--- config.mk ---
export PLATFORM = ihp-sg13g2
export DESIGN_NAME = left_shift_unit
export DESIGN_NICKNAME = d
export VERILOG_FILES = /design/src/rtl/left_shift_unit.sv
export SDC_FILE = /design/constraint.sdc
export NUM_CORES = 1
export LEC_CHECK = 0
export BUFFER_PORTS_ARGS = -buffer_cell sg13g2_buf_4
export CAP_MARGIN = 25
export CORE_AREA = 35 35 131 134
export DETAILED_ROUTE_END_ITERATION = 7
export DIE_AREA = 0 0 166 169
export PLACE_DENSITY = 0.69
export SLEW_MARGIN = 5
export SYNTH_ARGS = -nofsm -noshare
export SYNTH_HDL_FRONTEND = slang
export SYNTH_SLANG_ARGS = --single-unit
--- constraint.sdc ---
create_clock -name clock -period 0.8 [get_ports clock]
set_input_delay 0.12 -clock clock [delete_from_list [all_inputs] [get_ports clock]]
set_output_delay 0.12 -clock clock [all_outputs]
set_load 0.03 [all_outputs]
--- src/rtl/left_shift_unit.sv ---
// Iterative dynamic left shifter (dshl) with valid/ready on both sides.
// Optional macro LEFT_SHIFT_STEP4_EN lets the shift advance 4 bits per cycle when possible.
module left_shift_unit #(
  parameter int WIDTH   = 16,
  parameter int SHAMT_W = 4
) (
  input  logic                                clock,
  input  logic                                reset,
  input  logic                                in_valid,
  output logic                                in_ready,
  input  logic [WIDTH-1:0]                    in_data,
  input  logic [SHAMT_W-1:0]                  in_shamt,
  input  logic                                in_signed,
  output logic                                out_valid,
  input  logic                                out_ready,
  output logic [WIDTH+(2**SHAMT_W)-2:0]       out_data,
  output logic                                busy
);

  localparam int OUT_W = WIDTH + (2**SHAMT_W) - 1;

  localparam logic [1:0] S_IDLE  = 2'd0;
  localparam logic [1:0] S_SHIFT = 2'd1;
  localparam logic [1:0] S_DONE  = 2'd2;

  logic [1:0]         r_state;
  logic [OUT_W-1:0]   r_acc;
  logic [SHAMT_W-1:0] r_cnt;

  logic [OUT_W-1:0]   w_acc_next;
  logic [SHAMT_W-1:0] w_cnt_next;
  logic               w_accept;

  function automatic logic [OUT_W-1:0] extend_operand(input logic [WIDTH-1:0] d,
                                                      input logic             sg);
    logic [OUT_W-1:0] r;
    r = {{(OUT_W-WIDTH){sg & d[WIDTH-1]}}, d};
    return r;
  endfunction

  assign in_ready  = (r_state == S_IDLE);
  assign out_valid = (r_state == S_DONE);
  assign busy      = (r_state != S_IDLE);
  assign out_data  = r_acc;
  assign w_accept  = in_valid && in_ready;

`ifdef LEFT_SHIFT_STEP4_EN
  logic w_big_step;
  assign w_big_step = (int'(r_cnt) >= 4);
  assign w_acc_next = w_big_step ? (r_acc << 4) : (r_acc << 1);
  assign w_cnt_next = r_cnt - (w_big_step ? SHAMT_W'(4) : SHAMT_W'(1));
`else
  assign w_acc_next = r_acc << 1;
  assign w_cnt_next = r_cnt - SHAMT_W'(1);
`endif

  // Operands are captured only on the accept edge; later input changes are ignored.
  always_ff @(posedge clock) begin
    if (!reset) begin
      r_state <= S_IDLE;
      r_acc   <= '0;
      r_cnt   <= '0;
    end else begin
      case (r_state)
        S_IDLE: begin
          if (w_accept) begin
            r_acc   <= extend_operand(in_data, in_signed);
            r_cnt   <= in_shamt;
            r_state <= (in_shamt != '0) ? S_SHIFT : S_DONE;
          end
        end
        S_SHIFT: begin
          r_acc <= w_acc_next;
          r_cnt <= w_cnt_next;
          if (w_cnt_next == '0) r_state <= S_DONE;
        end
        S_DONE: begin
          if (out_ready) r_state <= S_IDLE;
        end
        default: r_state <= S_IDLE;
      endcase
    end
  end

endmodule

==> impl_metrics.env, run 1 <==
export IMPL_grt_pass1_vias=2081
export IMPL_syn_inst=220
export IMPL_startpoint_type="flop"
export IMPL_num_vias=2006
export IMPL_cp_required_ns=0.68
export IMPL_numClockSinks=37
export IMPL_place_area_sq_um=4988
export IMPL_synth_distinct_cells=29
export IMPL_hold_end="out_data[16]"
export IMPL_clk_latency_ns=0.23
export IMPL_netlist_area_sq_um=3542
export IMPL_crit_top_cell="buf_8"
export IMPL_ir_drop_uv=6836
export IMPL_period_share=1.185
export IMPL_fmax_ghz=1.055
export IMPL_ant_nets=0
export IMPL_rr_endpoint="out_data[26]"
export IMPL_ff2ff_path_depth=8
export IMPL_min_delay_start="reset"
export IMPL_grt_setup_unrepaired="yes"
export IMPL_drive_gt1_frac=0.3095
export IMPL_end_kind="output port"
export IMPL_min_period_ns=0.9482
export IMPL_setup_ws_ns=-0.1482
export IMPL_slew_violations=0
export IMPL_place_hpwl_microns=7388
export IMPL_min_path_type="in2reg"
export IMPL_leakage_nw=259.9
export IMPL_finalSetupViolations=40
export IMPL_design_area_sq_um=5601
export IMPL_synth_seq_cells=37
export IMPL_final_cell_mix="buf_4, o21ai_1, tiehi"
export IMPL_fin_tns_setup_ns=-4.263
export IMPL_status="finished, violations left"
export IMPL_cts_root_buf="buf_4"
export IMPL_violations="setup timing"
export IMPL_routed_wl_microns=9639
export IMPL_worstSetupPathType="reg2out"
export IMPL_hold_ws_ns=0.07262
export IMPL_viasPerCell=5.307
export IMPL_synth_warnings=1
export IMPL_drv_fanout=0
export IMPL_worstPathMaxFanout=4
export IMPL_core_area_sq_um=9027
export IMPL_cap_violations=0
export IMPL_rows=25
export IMPL_seq_area_frac_synth=0.5118
export IMPL_die_area_sq_um=28050
export IMPL_drc=0
export IMPL_fill_cells=477
export IMPL_hold_buffers=0
export IMPL_pin_count=59
export IMPL_power_density_nw_per_um2=994.5
export IMPL_cp_cell_sequence="buf_8, nor2_2, buf_2, inv_2, buf_8"
export IMPL_tightest_slew_ns=0.2256
export IMPL_dieHeight_microns=169
export IMPL_clk_pin_slew_worst_paths_ns=0.04
export IMPL_fp_dieW_microns=166
export IMPL_synth_avg_cell_area_sq_um=16.10
export IMPL_area_delta_synth_final_pct=58.15
export IMPL_nWellTaps=0
export IMPL_critical_path_max_stage_delay_ns=0.22
export IMPL_cp_slowest_cell="dfrbpq_2"
export IMPL_ff2ff_setup_slack_ns=-0.14
export IMPL_hold_depth=3
export IMPL_cp_arrival_ns=0.83
export IMPL_gp_congestion=0.5172
export IMPL_finalHoldViolCount=0
export IMPL_final_common_cell="buf_4"
export IMPL_grt_overflow=0
export IMPL_grt_max_degree=9
export IMPL_grt_pass1_wl_microns=14380
export IMPL_relSlewSlack=0.9100
export IMPL_finalNetCount=402
export IMPL_antenna_found_initial=0
export IMPL_wl_per_cell_microns=25.50
export IMPL_cts_tree="built"
export IMPL_r2r_start="r_state[0]"
export IMPL_drt_iter0_drc=127
export IMPL_grt_usage=0.04558
export IMPL_first_pass_iters=4
export IMPL_cts_buffers=9
export IMPL_start_util=0.3924
export IMPL_finalClockSkew_ns=0.002915
export IMPL_cts_max_path_buffers=2
export IMPL_io_buffer_count=58
export IMPL_num_antenna_cells=0
export IMPL_htree_levels=3
export IMPL_dp_slack_ns=-0.08714
worst max-delay path, delay by kind of cell, from the launching register on:
family | cells | cell delay (ns)
AND/OR/NAND/NOR | 1 | 0.07
buffers and inverters | 4 | 0.29
flip-flops | 1 | 0.22
cells in the mapped netlist (all sizes together):
cell type / count / area [sq um]
o21ai: 41 / 372.0
dfrbpq: 37 / 1813
nor2: 29 / 217.7
a21oi: 21 / 201.4
nand2: 18 / 130.6
inv: 16 / 103.4
buf: 15 / 192.3
a221oi: 8 / 116.1
a22oi: 8 / 86.79
or3: 6 / 76.20
nor2b: 4 / 36.29
mux2: 3 / 54.43
nand2b: 3 / 32.66
nand3: 3 / 27.22
nor4: 2 / 21.77
a21o: 1 / 12.70
and2: 1 / 9.072
nand3b: 1 / 12.70
nor3: 1 / 9.072
or2: 1 / 9.072
tiehi: 1 / 7.258
cells by family after synthesis:
family	synth area share
other cells	0.002049
buf+inv	0.08351
mux	0.01537
simple gates	0.1645
compound gates	0.2228
flops	0.5118
what timing repair did:
action                     4_1_cts  5_1_grt
setup endpoints to repair       40       40
pin swaps                        9       20
gates resized for setup         24       21
setup buffers                   10        9
layout make-up:
class | count | area, sq um | area share
Multi-Input combinational cell | 151 | 1446 | 0.2582
Sequential cell | 37 | 1816 | 0.3243
Inverter | 16 | 117.9 | 0.02106
Clock inverter | 3 | 16.33 | 0.002915
Clock buffer | 9 | 130.6 | 0.02332
Timing Repair Buffer | 125 | 1805 | 0.3223
Tie cell | 37 | 268.5 | 0.04794
power breakdown:
group | switching (W) | internal (W) | total (W)
Combinational | 0.000837 | 0.000902 | 0.00174
Sequential | 0.000137 | 0.00284 | 0.00298
Clock | 0.000434 | 0.000423 | 0.000857
Total | 0.00141 | 0.00416 | 0.00557
worst max-delay path by stage:
stage,startpoint,end,slack (ns),depth (start not counted)
3_5_place_dp,r_state[0],out_data[4],-0.09,5
3_3_place_gp,r_state[0],r_cnt[3],-0.09,4
5_1_grt,r_state[0],out_data[26],-0.21,8
6_report,r_state[0],busy,-0.15,5
4_1_cts,r_state[0],busy,-0.14,5
2_1_floorplan,r_state[0],r_state[0],0.007,5
metrics by stage:
step                      utilization  cells  total power (W)
after floorplan                     -    256         0.003745
after detailed placement       0.5526    349         0.004437
after global placement         0.5526    349         0.004419
final                          0.6205    378         0.005570
after CTS                      0.5950    370         0.005438
after global routing           0.6205    378         0.005822
per-layer routing:
metal	GRT usage	up-vias	routed length, microns
Metal1	-	1074	-
Metal2	0.1188	883	5484
Metal3	0.06930	49	3901
Metal4	0	0	253
Metal5	0	-	0
state kept, by name, summed over array words and instances (netlist names):
register / count
out_data: 31
r_state: 2
r_cnt: 4
No activity file was read; power rests on OpenSTA's default activity.
==> run 2, diff against run 1 <==
--- a/config.mk
+++ b/config.mk
@@ -8,9 +8,10 @@
 export BUFFER_PORTS_ARGS = -buffer_cell sg13g2_buf_4
 export CAP_MARGIN = 25
 export CORE_AREA = 35 35 131 134
+export CTS_CLUSTER_DIAMETER = 120
 export DETAILED_ROUTE_END_ITERATION = 7
 export DIE_AREA = 0 0 166 169
-export PLACE_DENSITY = 0.69
+export PLACE_DENSITY = 0.66
 export SLEW_MARGIN = 5
 export SYNTH_ARGS = -nofsm -noshare
 export SYNTH_HDL_FRONTEND = slang
==> impl_metrics.env, run 2 (synthesis results as in run 1) <==
export IMPL_cts_max_path_buffers=2
export IMPL_critical_path_max_stage_delay_ns=0.22
export IMPL_metal2_length_microns=5728
export IMPL_hold_ws_ns=0.07831
export IMPL_viasPerCell=5.323
export IMPL_startpoint_type="flop"
export IMPL_rows=25
export IMPL_drive_gt1_frac=0.3522
export IMPL_tightest_slew_ns=0.2247
export IMPL_fmax_ghz=1.059
export IMPL_cp_required_ns=0.90
export IMPL_relSlewSlack=0.9104
export IMPL_grt_usage=0.04624
export IMPL_cp_arrival_ns=1.04
export IMPL_finalNetCount=396
export IMPL_leakage_nw=261.9
export IMPL_grt_pass1_wl_microns=14460
export IMPL_finalHoldViolCount=0
export IMPL_final_common_cell="buf_4"
export IMPL_cts_tree="built"
export IMPL_setup_ws_ns=-0.1444
export IMPL_start_util=0.3924
export IMPL_cp_slowest_cell="dfrbpq_2"
export IMPL_fp_dieW_microns=166
export IMPL_power_density_nw_per_um2=1005
export IMPL_largest_register_ffs=31
export IMPL_rr_endpoint="r_cnt[1]"
export IMPL_route_metal4_wl_microns=131
export IMPL_routed_wl_microns=9692
export IMPL_min_path_type="in2reg"
export IMPL_finalClockSkew_ns=0.008464
export IMPL_drt_iter0_drc=68
export IMPL_worstSetupPathType="reg2reg"
export IMPL_antenna_found_initial=0
export IMPL_setup_worst_path_start="r_state[0]"
export IMPL_core_area_sq_um=9027
export IMPL_nWellTaps=0
export IMPL_period_share=1.181
export IMPL_place_hpwl_microns=7599
export IMPL_ff2ff_setup_slack_ns=-0.14
export IMPL_wl_per_cell_microns=26.05
export IMPL_dieHeight_microns=169
export IMPL_drc=0
export IMPL_worstPathMaxFanout=3
export IMPL_hold_end="out_data[29]"
export IMPL_grt_overflow=0
export IMPL_htree_levels=3
export IMPL_cts_root_buf="buf_4"
export IMPL_final_cell_mix="buf_4, o21ai_1, tiehi"
export IMPL_post_route_util=0.6165
export IMPL_grt_max_degree=9
export IMPL_drv_fanout=0
export IMPL_gp_congestion=0.5079
export IMPL_wl_metal3_microns=3833
export IMPL_end_kind="flop"
export IMPL_num_vias=1980
export IMPL_cap_violations=0
export IMPL_ff2ff_path_depth=7
export IMPL_pin_count=59
export IMPL_fill_cells=489
export IMPL_die_area_sq_um=28050
export IMPL_grt_setup_unrepaired="yes"
export IMPL_area_delta_synth_final_pct=57.12
export IMPL_hold_buffers=0
export IMPL_finalSetupViolations=39
export IMPL_grt_pass1_vias=2073
export IMPL_status="finished, violations left"
export IMPL_ir_drop_uv=11930
export IMPL_cp_cell_sequence="buf_8, inv_4, a21oi_2, buf_2, buf_1, a21oi_1, nor3_1"
export IMPL_min_period_ns=0.9444
export IMPL_io_buffer_count=58
export IMPL_numClockSinks=37
export IMPL_ant_nets=0
export IMPL_place_inst=348
export IMPL_violations="setup timing"
export IMPL_cts_buffers=9
export IMPL_hold_depth=3
export IMPL_r2r_start="r_state[0]"
export IMPL_num_antenna_cells=0
export IMPL_clk_latency_ns=0.23
export IMPL_first_pass_iters=4
export IMPL_slew_violations=0
export IMPL_fin_cells=372
export IMPL_min_delay_start="reset"
export IMPL_clk_pin_slew_worst_paths_ns=0.05
[run 2: power breakdown]
| group | switching, W | internal, W |
|---|---|---|
| sequential | 0.000131 | 0.00284 |
| clock | 0.000455 | 0.000424 |
| combinational | 0.000855 | 0.000889 |
| total | 0.00144 | 0.00415 |
[run 2: what timing repair did]
action,4_1_cts,5_1_grt
gates resized for setup,28,29
setup endpoints to repair,39,40
setup buffers,10,3
pin swaps,14,15
[run 2: final cells by class]
cell class	count	area, sq um	share of cell area
sequential	37	1816	0.3264
timing repair buffer	119	1736	0.3120
multi-input combinational	151	1486	0.2670
tie	37	268.5	0.04826
clock buffer	9	130.6	0.02348
inverter	16	110.7	0.01989
clock inverter	3	16.33	0.002934
[run 2: layer usage]
layer   track usage  up-vias  share of wire
Metal5            0        -              0
Metal4            0        0          0.014
Metal3      0.06675       40           0.40
Metal2       0.1251      877           0.59
Metal1            -     1063              -
[run 2: how the worst max path moves through the flow]
stage                     cells past startpoint  slack [ns]          end
after global placement                        5       -0.05  out_data[6]
after CTS                                     5       -0.12         busy
after detailed placement                      5       -0.09  out_data[2]
final                                         7       -0.14     r_cnt[1]
after floorplan                               5       0.007   r_state[0]
after global routing                          7       -0.19     r_cnt[1]
[run 2: per-stage QoR]
| step | setup slack (ns) | instance area [sq um] | setup TNS (ns) | total power, W |
|---|---|---|---|---|
| global route | -0.1875 | 5565 | -5.047 | 0.005837 |
| detailed placement | -0.09317 | 4952 | -1.989 | 0.004415 |
| CTS | -0.1164 | 5340 | -2.840 | 0.005464 |
| floorplan | 0.006571 | 3803 | 0 | 0.003745 |
| global placement | -0.05315 | 4952 | -0.7946 | 0.004397 |
| finish | -0.1444 | 5565 | -3.262 | 0.005591 |
[run 2: critical path: cells and delay by family, from the launching register on]
| kind | cells | cell delay [ns] |
|---|---|---|
| buf+inv | 4 | 0.34 |
| flops | 1 | 0.22 |
| compound gates | 2 | 0.18 |
| simple gates | 1 | 0.08 |
==> run 3, diff against run 2 <==
--- a/config.mk
+++ b/config.mk
@@ -7,11 +7,13 @@
 export LEC_CHECK = 0
 export BUFFER_PORTS_ARGS = -buffer_cell sg13g2_buf_4
 export CAP_MARGIN = 25
-export CORE_AREA = 35 35 131 134
+export CELL_PAD_IN_SITES_DETAIL_PLACEMENT = 2
+export CELL_PAD_IN_SITES_GLOBAL_PLACEMENT = 2
+export CORE_AREA = 35 35 139 142
 export CTS_CLUSTER_DIAMETER = 120
 export DETAILED_ROUTE_END_ITERATION = 7
-export DIE_AREA = 0 0 166 169
-export PLACE_DENSITY = 0.66
+export DIE_AREA = 0 0 174 177
+export PLACE_DENSITY = 0.84
 export SLEW_MARGIN = 5
 export SYNTH_ARGS = -nofsm -noshare
 export SYNTH_HDL_FRONTEND = slang
==> impl_metrics.env, run 3 (synthesis results as in run 1) <==
export IMPL_status="finished, violations left"
export IMPL_violations="setup timing"
export IMPL_ant_nets=0
export IMPL_pin_count=59
export IMPL_cp_arrival_ns=1.16
export IMPL_fill_cells=652
export IMPL_slew_violations=0
export IMPL_leakage_nw=343.7
export IMPL_grt_busiest_layer="Metal2"
export IMPL_end_kind="flop"
export IMPL_numClockSinks=37
export IMPL_fmax_ghz=0.9595
export IMPL_worstPathMaxFanout=7
export IMPL_clk_latency_ns=0.25
export IMPL_place_hpwl_microns=8868
export IMPL_drv_fanout=0
export IMPL_nWellTaps=0
export IMPL_cts_tree="built"
export IMPL_grt_usage=0.05727
export IMPL_r2r_start="r_state[0]"
export IMPL_critical_path_max_stage_delay_ns=0.22
export IMPL_num_antenna_cells=0
export IMPL_min_path_type="in2reg"
export IMPL_area_delta_synth_final_pct=64.34
export IMPL_grt_overflow=0
export IMPL_worst_path_stages=6
export IMPL_drt_iter0_drc=165
export IMPL_grt_max_degree=9
export IMPL_clk_pin_slew_worst_paths_ns=0.05
export IMPL_finalNetCount=412
export IMPL_antenna_found_initial=0
export IMPL_cp_cell_sequence="buf_4, nand2b_2, buf_1, o21ai_1, a21oi_2, nor2_2"
export IMPL_ir_drop_uv=14730
export IMPL_wl_metal3_microns=5566
export IMPL_ff2ff_setup_slack_ns=-0.24
export IMPL_period_share=1.303
export IMPL_metal2_length_microns=9071
export IMPL_cap_violations=0
export IMPL_cts_root_buf="buf_4"
export IMPL_routed_wl_microns=15140
export IMPL_min_period_ns=1.042
export IMPL_grt_pass1_wl_microns=19230
export IMPL_drive_gt1_frac=0.3866
export IMPL_ff2ff_path_depth=6
export IMPL_metal2_usage=0.1614
export IMPL_die_area_sq_um=30800
export IMPL_tightest_slew_ns=0.2204
export IMPL_grt_use_metal4=0
export IMPL_first_pass_iters=4
export IMPL_final_cell_mix="buf_4, o21ai_1, tiehi"
export IMPL_htree_levels=3
export IMPL_power_density_nw_per_um2=1030
export IMPL_gp_congestion=0.5051
export IMPL_finalHoldViolCount=0
export IMPL_rr_endpoint="r_state[1]"
export IMPL_relSlewSlack=0.9121
export IMPL_core_area_sq_um=10580
export IMPL_worstSetupPathType="reg2reg"
export IMPL_finalSetupViolations=40
export IMPL_fin_tns_setup_ns=-6.440
export IMPL_dieHeight_microns=177
export IMPL_regArea_sq_um=1818
export IMPL_num_vias=2372
export IMPL_cts_max_path_buffers=2
export IMPL_startpoint_type="flop"
export IMPL_final_common_cell="buf_4"
export IMPL_setup_ws_ns=-0.2423
export IMPL_wl_per_cell_microns=39.03
export IMPL_grt_pass1_vias=2393
export IMPL_fp_dieW_microns=174
export IMPL_cts_buffers=9
export IMPL_grt_setup_unrepaired="yes"
export IMPL_hold_buffers=0
export IMPL_metal3_usage=0.07758
export IMPL_viasPerCell=6.113
export IMPL_route_metal4_wl_microns=505
export IMPL_io_buffer_count=58
export IMPL_cpLargestDelayFamily="simple AND/OR/NAND/NOR gates"
export IMPL_critPathBufInv=2
export IMPL_start_util=0.3347
export IMPL_setup_worst_path_start="r_state[0]"
export IMPL_finalClockSkew_ns=0.01112
export IMPL_cp_slowest_cell="dfrbpq_2"
export IMPL_drc=0
export IMPL_rows=27
export IMPL_cp_required_ns=0.92
export IMPL_multi_input_area_sq_um=1553
export IMPL_worstSetupEndpoint="r_state[1]"
export IMPL_hold_ws_ns=0.1023
export IMPL_largest_register_ffs=31
-- run 3: changes by cell type in the layout (fill, tap and decap cells not counted), sizes merged --
cell  change
buf      +16
-- run 3: where the power goes --
group	switching (W)	internal, W	total (W)
Combinational	0.00106	0.000979	0.00204
Clock	0.000529	0.000425	0.000954
Sequential	0.000168	0.00284	0.00300
Total	0.00175	0.00424	0.00599
-- run 3: area by class of cell --
class	instances	area share
timing repair buffer	135	0.3304
sequential	37	0.3123
multi-input combinational	151	0.2668
tie	37	0.04613
clock buffer	9	0.02244
inverter	16	0.01901
clock inverter	3	0.002805
-- run 3: how the worst min path moves through the flow --
stage                  from           end  depth (start not counted)
6_report        in_shamt[2]      r_cnt[2]                          3
5_1_grt         in_shamt[2]      r_cnt[2]                          3
4_1_cts         in_shamt[2]      r_cnt[2]                          3
3_5_place_dp   out_data[25]  out_data[26]                          2
3_3_place_gp   out_data[21]  out_data[22]                          2
2_1_floorplan     out_ready    r_state[0]                          2
-- run 3: through the flow --
| stage | utilization | instances | cell area (sq um) | setup WS [ns] | total power [W] |
|---|---|---|---|---|---|
| final | 0.5501 | 388 | 5821 | -0.2423 | 0.005994 |
| after global routing | 0.5501 | 388 | 5821 | -0.2619 | 0.006235 |
| after CTS | 0.5120 | 371 | 5418 | -0.1361 | 0.005569 |
| after detailed placement | 0.4693 | 349 | 4966 | -0.1799 | 0.004469 |
| after global placement | 0.4693 | 349 | 4966 | -0.1052 | 0.004414 |
| after floorplan | - | 256 | 3803 | 0.006571 | 0.003745 |
-- run 3: timing repair --
action                                  CTS  global route
setup buffers                            10            19
pin swaps                                10            25
endpoints found under the setup margin   40            40
resized for setup                        29            51
-- run 3: worst reg2reg max path, delay by kind of cell (launching register included) --
family                 cells  stage delay [ns]
AOI/OAI and AO/OA          2             0.23
and+or+nand+nor            2             0.23
DFF                        1             0.22
buffers and inverters      2             0.23
-- run 3: layer usage --
layer,up-vias,part of all wire
Metal5,-,0
Metal4,0,0.033
Metal3,63,0.37
Metal2,1222,0.60
Metal1,1087,-
